**config.mk**
```make
export PLATFORM = asap7
export DESIGN_NAME = program_loader
export DESIGN_NICKNAME = d
export VERILOG_FILES = /design/src/rtl/program_loader.sv
export SDC_FILE = /design/constraint.sdc
export NUM_CORES = 1
export LEC_CHECK = 0
export BUFFER_PORTS_ARGS = -buffer_cell BUFx4_ASAP7_75t_R
export CAP_MARGIN = 20
export CORE_MARGIN = 1.5
export CORE_UTILIZATION = 35
export CORNER = TC
export CTS_CLUSTER_SIZE = 24
export DETAILED_ROUTE_END_ITERATION = 8
export PLACE_DENSITY = 0.55
export SYNTH_ARGS = -nofsm -noshare
export SYNTH_HDL_FRONTEND = slang
export SYNTH_SLANG_ARGS = --single-unit
```
**constraint.sdc**
```tcl
# times in ps, capacitances in fF
create_clock -name CLK -period 620 [get_ports CLK]
set_input_delay 31 -clock CLK [delete_from_list [all_inputs] [get_ports CLK]]
set_output_delay 31 -clock CLK [all_outputs]
set_load 0.5 [all_outputs]
```
**src/rtl/program_loader.sv**
```systemverilog
// program_loader: assembles big-endian 32-bit words from a UART byte stream into
// data memory, then (after an all-ones delimiter word) into instruction memory,
// and finally releases the CPU (cpu_run) on START_EXEC.
// Latency: a word is written one cycle after its 4th byte; echo byte appears one
// cycle after acceptance. Backpressure: none on rx; tx echo holds until tx_ready,
// a newer byte overwrites a pending one and sets echo_ovf.
// Ports: CLK, INITIALIZE (sync active-high reset), rx_valid/rx_data (byte in),
//   START_EXEC (run request), dmem_* / imem_* (memory write ports), cpu_run,
//   inst_count, load_err, tx_valid/tx_data/tx_ready (echo), echo_ovf.
// Build option: define LOADER_ECHO_EN to enable the byte echo path; otherwise
//   tx_valid, tx_data and echo_ovf are tied to 0 and tx_ready is ignored.
module program_loader #(
  parameter int DADDR_W = 10,
  parameter int IADDR_W = 12
) (
  input  logic               CLK,
  input  logic               INITIALIZE,
  input  logic               rx_valid,
  input  logic [7:0]         rx_data,
  input  logic               START_EXEC,
  output logic               dmem_we,
  output logic [DADDR_W-1:0] dmem_addr,
  output logic [31:0]        dmem_wdata,
  output logic               imem_we,
  output logic [IADDR_W-1:0] imem_addr,
  output logic [31:0]        imem_wdata,
  output logic               cpu_run,
  output logic [IADDR_W:0]   inst_count,
  output logic               load_err,
  output logic               tx_valid,
  output logic [7:0]         tx_data,
  input  logic               tx_ready,
  output logic               echo_ovf
);

  typedef enum logic [1:0] {
    LOAD_DATA = 2'd0,
    LOAD_INST = 2'd1,
    RUN       = 2'd2
  } state_t;

  localparam logic [DADDR_W-1:0] DPTR_ONE = 1;
  localparam logic [IADDR_W-1:0] IPTR_ONE = 1;
  localparam logic [IADDR_W:0]   ICNT_ONE = 1;
  localparam logic [IADDR_W:0]   ICNT_MAX = {1'b1, {IADDR_W{1'b0}}};

  state_t             state_q;
  logic [1:0]         byte_cnt_q;
  logic [23:0]        word_q;       // first three bytes of the word in flight
  logic [DADDR_W-1:0] dptr_q;
  logic [IADDR_W-1:0] iptr_q;
  logic               dfull_q;      // last data address has been written
  logic               ifull_q;      // last instruction address has been written
  logic               run_pend_q;   // START_EXEC met a 4th byte: finish the write, then RUN

  logic               dmem_we_q;
  logic [DADDR_W-1:0] dmem_addr_q;
  logic [31:0]        dmem_wdata_q;
  logic               imem_we_q;
  logic [IADDR_W-1:0] imem_addr_q;
  logic [31:0]        imem_wdata_q;
  logic               cpu_run_q;
  logic [IADDR_W:0]   inst_count_q;
  logic               load_err_q;

  // Byte acceptance and word assembly.
  logic        loading_d;
  logic        byte_acc_d;
  logic        word_done_d;
  logic [31:0] word_d;
  logic        is_delim_d;

  assign loading_d   = (state_q != RUN) && !run_pend_q;
  assign byte_acc_d  = loading_d && rx_valid;
  assign word_done_d = byte_acc_d && (byte_cnt_q == 2'd3);
  assign word_d      = {word_q, rx_data};
  assign is_delim_d  = (word_d == 32'hFFFF_FFFF);

  always_ff @(posedge CLK) begin
    if (INITIALIZE) begin
      state_q      <= LOAD_DATA;
      byte_cnt_q   <= 2'd0;
      word_q       <= 24'd0;
      dptr_q       <= '0;
      iptr_q       <= '0;
      dfull_q      <= 1'b0;
      ifull_q      <= 1'b0;
      run_pend_q   <= 1'b0;
      dmem_we_q    <= 1'b0;
      dmem_addr_q  <= '0;
      dmem_wdata_q <= 32'd0;
      imem_we_q    <= 1'b0;
      imem_addr_q  <= '0;
      imem_wdata_q <= 32'd0;
      cpu_run_q    <= 1'b0;
      inst_count_q <= '0;
      load_err_q   <= 1'b0;
    end else begin
      // Write enables are single-cycle pulses.
      dmem_we_q <= 1'b0;
      imem_we_q <= 1'b0;

      case (state_q)
        LOAD_DATA: begin
          // START_EXEC has no effect until the delimiter has been seen.
          if (byte_acc_d) begin
            if (!word_done_d) begin
              word_q     <= {word_q[15:0], rx_data};
              byte_cnt_q <= byte_cnt_q + 2'd1;
            end else begin
              byte_cnt_q <= 2'd0;
              if (is_delim_d) begin
                state_q <= LOAD_INST;
                iptr_q  <= '0;
                ifull_q <= 1'b0;
              end else if (dfull_q) begin
                load_err_q <= 1'b1;
              end else begin
                dmem_we_q    <= 1'b1;
                dmem_addr_q  <= dptr_q;
                dmem_wdata_q <= word_d;
                if (&dptr_q) dfull_q <= 1'b1;
                else         dptr_q  <= dptr_q + DPTR_ONE;
              end
            end
          end
        end

        LOAD_INST: begin
          if (run_pend_q) begin
            // The final write pulse is on the outputs this cycle; RUN follows.
            run_pend_q <= 1'b0;
            state_q    <= RUN;
            cpu_run_q  <= 1'b1;
          end else begin
            if (byte_acc_d) begin
              if (!word_done_d) begin
                word_q     <= {word_q[15:0], rx_data};
                byte_cnt_q <= byte_cnt_q + 2'd1;
              end else begin
                byte_cnt_q <= 2'd0;
                if (ifull_q) begin
                  load_err_q <= 1'b1;
                end else begin
                  imem_we_q    <= 1'b1;
                  imem_addr_q  <= iptr_q;
                  imem_wdata_q <= word_d;
                  if (&iptr_q) ifull_q <= 1'b1;
                  else         iptr_q  <= iptr_q + IPTR_ONE;
                  if (inst_count_q != ICNT_MAX) inst_count_q <= inst_count_q + ICNT_ONE;
                end
              end
            end
            if (START_EXEC) begin
              // A partial word is discarded; a completing word is still written.
              byte_cnt_q <= 2'd0;
              if (word_done_d) begin
                run_pend_q <= 1'b1;
              end else begin
                state_q   <= RUN;
                cpu_run_q <= 1'b1;
              end
            end
          end
        end

        RUN: begin
          // Only INITIALIZE leaves RUN; the UART belongs to the CPU now.
          cpu_run_q <= 1'b1;
        end

        default: begin
          state_q   <= LOAD_DATA;
          cpu_run_q <= 1'b0;
        end
      endcase
    end
  end

  assign dmem_we    = dmem_we_q;
  assign dmem_addr  = dmem_addr_q;
  assign dmem_wdata = dmem_wdata_q;
  assign imem_we    = imem_we_q;
  assign imem_addr  = imem_addr_q;
  assign imem_wdata = imem_wdata_q;
  assign cpu_run    = cpu_run_q;
  assign inst_count = inst_count_q;
  assign load_err   = load_err_q;

`ifdef LOADER_ECHO_EN
  logic       tx_valid_q;
  logic [7:0] tx_data_q;
  logic       echo_ovf_q;

  always_ff @(posedge CLK) begin
    if (INITIALIZE) begin
      tx_valid_q <= 1'b0;
      tx_data_q  <= 8'd0;
      echo_ovf_q <= 1'b0;
    end else if (byte_acc_d) begin
      // A pending byte not yet taken is lost to the newer one.
      if (tx_valid_q && !tx_ready) echo_ovf_q <= 1'b1;
      tx_valid_q <= 1'b1;
      tx_data_q  <= rx_data;
    end else if (tx_ready) begin
      tx_valid_q <= 1'b0;
    end
  end

  assign tx_valid = tx_valid_q;
  assign tx_data  = tx_data_q;
  assign echo_ovf = echo_ovf_q;
`else
  logic unused_tx_ready;
  assign unused_tx_ready = tx_ready;

  assign tx_valid = 1'b0;
  assign tx_data  = 8'd0;
  assign echo_ovf = 1'b0;
`endif

endmodule

```
==> summary.md, run 1 <==
| Metric | Value |
|---|---|
| H-tree depth | 4 |
| CTS resizes | 0 |
| CTS tree | built |
| Crit Path Max Fanout | 41 |
| Final worst-path cycle share | 0.6378 |
| Hold EP | dmem_wdata[6] |
| CP required | 699 ps |
| CTS sink count | between 150 and 200 |
| Min-delay src | rx_data[6] |
| # setup viols final | 0 |
| Least-Margin Pin Slew | between 200 and 250 ps |
| Pin count of the biggest net entering global routing | 116 |
| Netlist cell types | 27 |
| Synthesized flop and latch total | around 160 |
| Vias in the first global route | approximately 6.5k |
| M4 routed WL | between 150 and 200 µm |
| Global route overflow | 0 |
| Slew Limit Fails | 0 |
| Wl on M2 | 897 µm |
| RSZ-0062 raised after global routing | false |
| Startpoint type of the worst setup path | flop |
| Sequential fraction of the synthesis area | 0.4594 |
| Hold Vio Cnt, Final | 0 |
| Diode count | 0 |
| Final HPWL from detailed placement | about 1500 µm |
| Maximum root-to-sink buffer count | 2 |
| Hold Worst Slack | just under 5 ps |
| Status | complete, no violations |
| Iter 0 DRT Violations | 193 |
| Crit path largest cell delay | around 73 ps |
| Syn Area/Cell | between 0.1 and 0.15 µm² |
| All-layer global routing usage | 0.06691 |
| Final Wtd Congestion | 0.5354 |
| Setup crit end kind | flop |
| CTS clk-pin slew, worst paths | about 19 ps |
| Post-layout nets | 903 |
| Cts bufs inserted | 17 |
| Clock Skew | 5.793 ps |
| M3 WL | approximately 1100 µm |
| Hold Buf Count CTS | 13 |
| R2R Path Start | run_pend_q |
| Clock latency on the worst-skew pair | around 85 ps |
| Share of cells above drive strength 1 | 0.3666 |
| Final Power | ~0.64 mW |
| Yosys top cell by area | DFFHQNx1 |
| Yosys warning total | 1 |
| DRT antenna net count | 0 |
| Initial core utilization | 0.3580 |
| Share of the synthesized area in the top cell type | 0.4594 |
| Internal power | approximately 0.49 mW |
| Core area | approximately 280 µm² |
| Die Y-Extent | approximately 20 µm |
| WP data arrival | approximately 470 ps |
| Ys flop type | DFFHQNx1 |
| Max capacitance violation total | 0 |
| Static Leak | roughly 130 nW |
| RR Endpoint | dptr_q[3] |
| Vias post-DR | approximately 7.1k |
| Post-CTS Setup Bufs | 0 |
| FFs w/ async S/R, synth | 0 |
| DRT Pass-1 Iters | 4 |
| Worst r2r path cells | 8 |
| Sw power | between 0.1 and 0.15 mW |
| DRC errors left | 0 |
| IO Port Bufs | around 110 |
| Top delay family on crit path | simple AND/OR/NAND/NOR gates |
| Final Critical Period | roughly 400 ps |
| Post-Syn Instances | 791 |
| Switching fraction of total power | 0.2297 |
| Pwr/cell area | ~5400 mW/mm² |
| Part of the power in registers | 0.485 |
| Flop-to-flop setup slack | between 200 and 250 ps |
| Post-Route Setup TNS | 0 ps |
| Combinational power share | 0.057 |
| Area Growth Syn to Fin | 18.55% |
| Die Footprint | about 400 µm² |
| FILL cells | 1420 |
| First-pass GRT wire length | roughly 3400 µm |
| # rows | 61 |
| Root Buffer | BUFx4 |
| Crit Path Class | flop to flop |
| Routed WL | 2205 µm |
| Hold Crit Depth | 3 |
| CP cell instances | AND3x1 -> BUFx3 -> AND3x1 -> AND2x2 -> BUFx3 -> AND5x1 -> XNOR2x2 -> AND2x2 |
| Slew HR | 0.3558 |
| Chip Width | between 15 and 20 µm |
| Synth area leaders | DFFHQNx1 (46%), OA211x2 (14%), AO21x1 (7.0%) |
| Fmax achieved | between 2000 and 3000 MHz |
| Vias per inst | between 6 and 7 |
| Synthesized cell area | just under 100 µm² |
| Hold Path Class | input port to flop |
| Critical-path top delay cell | DFFHQNx1 |
| Peak VDD IR | approximately 1.7 mV |
| Routed wire per std cell | between 2 and 2.5 µm |
| WP buf/inv | 2 |
| Part of the power in the clock network | 0.458 |
| Io pins | around 130 |
-- synthesized netlist by cell type (all sizes together), types with 2 or more instances --
cell type    n
OAI21        7
AO21        80
OR3         17
AND3        27
OR4         15
OR5          9
OA21         5
XNOR2        9
AND2        17
AO32         6
AND4        11
NAND2       58
INV        157
AOI21        7
AND5         2
NOR3         2
OR2         14
NOR2         8
BUF         64
DFFHQN     156
OA211      116
-- through the flow --
step / area (µm²) / worst slack (ps) / util / instances
2_1_floorplan: 99.42 / 306.6 / - / 800
3_3_place_gp: 110.5 / 222.7 / 0.3996 / 979
3_5_place_dp: 110.5 / 222.5 / 0.3996 / 979
4_1_cts: 117.1 / 221.1 / 0.4233 / 1024
5_1_grt: 117.4 / 210.1 / 0.4244 / 1025
6_report: 117.4 / 224.6 / 0.4244 / 1025
-- power groups by stage --
| stage | clock network (mW) | logic, mW | registers (mW) |
|---|---|---|---|
| final | 0.291 | 0.0359 | 0.308 |
| after global routing | 0.303 | 0.0382 | 0.308 |
| after CTS | 0.294 | 0.0356 | 0.309 |
| after detailed placement | 0 | 0.0341 | 0.319 |
| after global placement | 0 | 0.0341 | 0.319 |
| after floorplan | 0 | 0.0270 | 0.318 |
-- area by class of cell --
type | count | area [µm²] | area share
Sequential cell | 156 | 45.49 | 0.3875
Multi-Input combinational cell | 413 | 41.89 | 0.3568
Timing Repair Buffer | 135 | 13.52 | 0.1151
Inverter | 157 | 6.896 | 0.05874
Clock buffer | 23 | 4.753 | 0.04049
Tap cell | 122 | 3.558 | 0.03030
Clock inverter | 9 | 0.8602 | 0.007327
Tie cell | 10 | 0.4374 | 0.003726
-- cells in the final DEF (no fill, tap or decap), drive strengths merged, types with 11 or more instances in the layout --
cell,instances
AND4,11
DFFHQN,156
OR2,14
OR4,15
OR3,17
OA211,116
INV,166
NAND2,58
AO21,80
BUF,158
AND3,27
AND2,17
-- flip-flops by register name, indices dropped and copies added, names as in the netlist, 2 cells and up --
name,count
iptr_q,12
inst_count,13
dmem_wdata,32
dptr_q,10
word_q,24
byte_cnt_q,2
state_q,2
imem_addr,12
dmem_addr,10
imem_wdata,32
-- worst register-to-register path: stages (launching register included) --
cell      delay, ps
DFFHQNx1         73
AND3x1           34
BUFx3            42
AND3x1           43
AND2x2           27
BUFx3            55
AND5x1           61
XNOR2x2          38
AND2x2           19
-- how the worst max path moves through the flow --
stage                          start  slack [ps]  cells past startpoint             end
after floorplan           state_q[0]         307                      7  inst_count[11]
after global placement    run_pend_q         223                      8       dptr_q[3]
after CTS                 state_q[1]         221                      8       dptr_q[3]
after global routing      run_pend_q         210                      8       dptr_q[3]
after detailed placement  state_q[1]         223                      8       dptr_q[3]
final                     run_pend_q         225                      8       dptr_q[3]
-- layer usage --
metal | share of wire | vias to the layer above | GRT usage
M6 | 0 | 0 | 0
M5 | 0.034 | 0 | 0.01786
M1 | - | 2838 | -
M4 | 0.074 | 82 | 0.02255
M7 | 0 | - | 0
M3 | 0.48 | 337 | 0.1328
M2 | 0.41 | 3823 | 0.1531
-- kinds of logic after synthesis --
group,Yosys count,synth area share
flip-flops,156,0.4594
buffers and inverters,221,0.1172
XOR/XNOR,9,0.01458
AND/OR/NAND/NOR,180,0.1676
AO/OA/AOI/OAI,224,0.2409
other,1,0.0004417
Note: power is estimated with default switching activity, not from simulation.
==> inputs of run 2 (changes only) <==
ABC_AREA = 1   (was unset)
PLACE_DENSITY = 0.56   (was 0.55)
clock period = 340 ps   (was 620 ps; I/O delays follow)
==> run 2 against run 1 <==
Against the previous run: global-route usage about the same; hold slack got worse by 0.12 ps; worst setup slack got worse by 210 ps; wire length increased by 18%; synthesized area increased by 25%; critical path depth increased by 3; design area increased by 24%; largest power group is now the clock network.
==> summary.md, run 2 <==
| Metric | Value |
|---|---|
| Status | complete, no violations (unchanged) |
| Core area | 350.1 µm² (was 276.6 µm²) |
| CTS tree | built (unchanged) |
| Netlist cell types | 32 (was 27) |
| Diode count | 0 (unchanged) |
| Initial core utilization | 0.3543 (was 0.3580) |
| Root Buffer | BUFx4 (unchanged) |
| Synthesized cell area | 124.0 µm² (was 99.03 µm²) |
| Placed insts | 1186 (was 979) |
| Global route overflow | 0 (unchanged) |
| Yosys top cell by area | DFFHQNx1 (unchanged) |
| Pwr/cell area | 8402 mW/mm² (was 5415 mW/mm²) |
| Crit Path Class | flop to flop (unchanged) |
| Post-Syn Instances | 967 (was 791) |
| Cts bufs inserted | 17 (unchanged) |
| Worst slack, placed | 20.73 ps (was 222.5 ps) |
| Post-Route Setup TNS | 0 ps (unchanged) |
| Placed cell area | 137.1 µm² (was 110.5 µm²) |
| Adder-cell share of the synthesized area | 0 (unchanged) |
| Final Critical Period | 323.4 ps (was 395.4 ps) |
| Final worst-path cycle share | 0.9512 (was 0.6378) |
| First-pass GRT wire length | 4053 µm (was 3398 µm) |
| R2R Path Start | state_q[0] (was run_pend_q) |
| Ys flop type | DFFHQNx1 (unchanged) |
| Static Leak | 148.1 nW (was 125.9 nW) |
| Setup crit end kind | flop (unchanged) |
| Synth area leaders | DFFHQNx1 (37%), NAND3x1 (8.9%), AOI21x1 (8.7%) (was DFFHQNx1 (46%), OA211x2 (14%), AO21x1 (7.0%)) |
| Post-layout nets | 1111 (was 903) |
| FILL cells | 1752 (was 1420) |
| Die Y-Extent | 21.82 µm (was 19.82 µm) |
| Sequential fraction of the synthesis area | 0.3668 (was 0.4594) |
| Non-Filler Instances | 1249 (was 1025) |
| Peak VDD IR | 2.976 mV (was 1.735 mV) |
| CTS sink count | 156 (unchanged) |
| Clock latency on the worst-skew pair | 86 ps (was 85 ps) |
| Final core occ | 0.4166 (was 0.4244) |
| Crit path largest cell delay | 65 ps (was 73 ps) |
| Share of the synthesized area in the top cell type | 0.3668 (was 0.4594) |
| Crit. Startpoint | state_q[0] (was run_pend_q) |
| CP cell instances | INVx2 -> NOR2x2 -> NOR2x2 -> NAND2x2 -> NOR2x2 -> INVx3 -> NAND2x2 -> NOR2x2 -> BUFx3 -> NOR2x1 -> AOI211x1 (was AND3x1 -> BUFx3 -> AND3x1 -> AND2x2 -> BUFx3 -> AND5x1 -> XNOR2x2 -> AND2x2) |
| Hold Vio Cnt, Final | 0 (unchanged) |
| Main combinational cell family by area after synthesis | compound AO/OA/AOI/OAI gates (unchanged) |
| Routed WL | 2597 µm (was 2205 µm) |
| Vias post-DR | 8179 (was 7080) |
| Final WS setup | 16.60 ps (was 224.6 ps) |
| All-layer global routing usage | 0.06651 (was 0.06691) |
| Hold Worst Slack | 4.765 ps (was 4.887 ps) |
| Chip Width | 21.82 µm (was 19.82 µm) |
| Final Power | 1.225 mW (was 0.6357 mW) |
| Vias in the first global route | 7590 (was 6548) |
| CTS clk-pin slew, worst paths | 16 ps (was 19 ps) |
| DRT Pass-1 Iters | 4 (unchanged) |
| H-tree depth | 4 (unchanged) |
| IO Port Bufs | 114 (unchanged) |
| FFs w/ async S/R, synth | 0 (unchanged) |
| Cell mode on critical path | NOR2x2 |
| Final HPWL from detailed placement | 1807 µm (was 1479 µm) |
| Routed wire per std cell | 2.079 µm (was 2.151 µm) |
| Iter 0 DRT Violations | 151 (was 193) |
| # setup viols final | 0 (unchanged) |
| Io pins | 126 (unchanged) |
| XOR/XNOR Fraction of Synth Area | 0.02198 (was 0.01458) |
| Min-delay src | INITIALIZE (was rx_data[6]) |
| Most frequent cells in the layout | INVx1 (167), DFFHQNx1 (155), BUFx4 (115) (was INVx1 (156), DFFHQNx1 (156), OA211x2 (116)) |
| Area Growth Syn to Fin | 17.59% (was 18.55%) |
| Complex-gate fraction of the synthesized area | 0.2672 (was 0.2409) |
| Register area | 45.50 µm² (was 45.49 µm²) |
| WP data arrival | 388 ps (was 475 ps) |
| Least-Margin Pin Slew | 143.2 ps (was 206.1 ps) |
| Syn Area/Cell | 0.1283 µm² (was 0.1252 µm²) |
| Final instance area | 145.8 µm² (was 117.4 µm²) |
| Yosys warning total | 1 (unchanged) |
| Most frequent cell after synthesis | INVx1 (unchanged) |
| Multi-input logic area | 64.60 µm² (was 41.89 µm²) |
| Fmax achieved | 3092 MHz (was 2529 MHz) |
| Post-synth top cells | INVx1 (169), DFFHQNx1 (156), OA21x2 (101) (was INVx1 (157), DFFHQNx1 (156), OA211x2 (116)) |
| Die Footprint | 476.3 µm² (was 392.8 µm²) |
| Clock Skew | 5.713 ps (was 5.793 ps) |
| # rows | 69 (was 61) |
| Synthesized flop and latch total | 156 (unchanged) |
| Vias per inst | 6.548 (was 6.907) |
| Crit Path Max Fanout | 13 (was 41) |
| Simple-gate share of the synthesized area | 0.2317 (was 0.1676) |
| Maximum root-to-sink buffer count | 2 (unchanged) |
| Hold Path Class | input port to flop (unchanged) |
| Final Wtd Congestion | 0.5364 (was 0.5354) |
| RSZ-0062 raised after global routing | false (unchanged) |
| Slew Limit Fails | 0 (unchanged) |
| Startpoint type of the worst setup path | flop (unchanged) |
| Pin count of the biggest net entering global routing | 53 (was 116) |
| CP required | 405 ps (was 699 ps) |
| Leading cell type in the layout, fill and taps excluded | INVx1 |
| Slew HR | 0.5525 (was 0.3558) |
| DRT antenna net count | 0 (unchanged) |
| Share of cells above drive strength 1 | 0.3285 (was 0.3666) |
| DRC errors left | 0 (unchanged) |
| Max capacitance violation total | 0 (unchanged) |
| Critical-path top delay cell | DFFHQNx1 (unchanged) |
## run 2: cell types whose count changed in the layout (fill, tap and decap cells not counted), sizes merged, moves of 43 or more
cell   before  now
BUF       158  201
NAND3       0   69
AO21       80    9
OA21        5  101
NOR2        8   85
AOI21       7   93
OA211     116    1
OAI21       7   70
## run 2: cells by family (layout without fill, tap and decap cells)
| family | count (synthesis) | in the layout |
|---|---|---|
| buffers and inverters | 244 | 379 |
| AOI/OAI and AO/OA | 291 | 291 |
| and+or+nand+nor | 258 | 258 |
| DFF | 156 | 156 |
| xor gates and xnor gates | 17 | 17 |
| other | 1 | 10 |
## run 2: layout make-up
cell class,instances,share of cell area
multi-input combinational,566,0.4430
sequential,156,0.3120
timing repair buffer,172,0.1165
inverter,175,0.05338
clock buffer,29,0.04289
tap,138,0.02759
tie,10,0.002999
clock inverter,3,0.001699
## run 2: power breakdown
part | switching (mW) | total, mW | internal [mW]
sequential | 0.00677 | 0.559 | 0.552
clock | 0.216 | 0.605 | 0.388
combinational | 0.0401 | 0.0616 | 0.0215
total | 0.263 | 1.23 | 0.962
## run 2: final timing paths
| path | slack (ps) | depth (start not counted) | end |
|---|---|---|---|
| worst max-delay path | 17 | 11 | word_q[17] |
| worst min-delay path | 5 | 5 | byte_cnt_q[1] |
| worst max register to register | 17 | 11 | word_q[17] |
| worst min register to register | 54 | 1 | dptr_q[9] |
## run 2: critical path: cells and delay by family (launching register included)
kind,cells,cell delay (ps)
buffers and inverters,3,84
flip-flops,1,65
AND/OR/NAND/NOR,7,134
AO/OA/AOI/OAI,1,16
## run 2: metal layers
layer,wire (µm),GRT usage
M4,152,0.01973
M7,0,0
M2,1099,0.1504
M6,0,0
M5,76,0.01871
M3,1268,0.1343
## run 2: repair_timing
| action | CTS | global route |
|---|---|---|
| endpoints found under the hold margin | 47 | 6 |
| setup buffers | 0 | 0 |
| hold buffers | 28 | 3 |
| gates resized for setup | 0 | 1 |
| endpoints found under the setup margin | 0 | 3 |
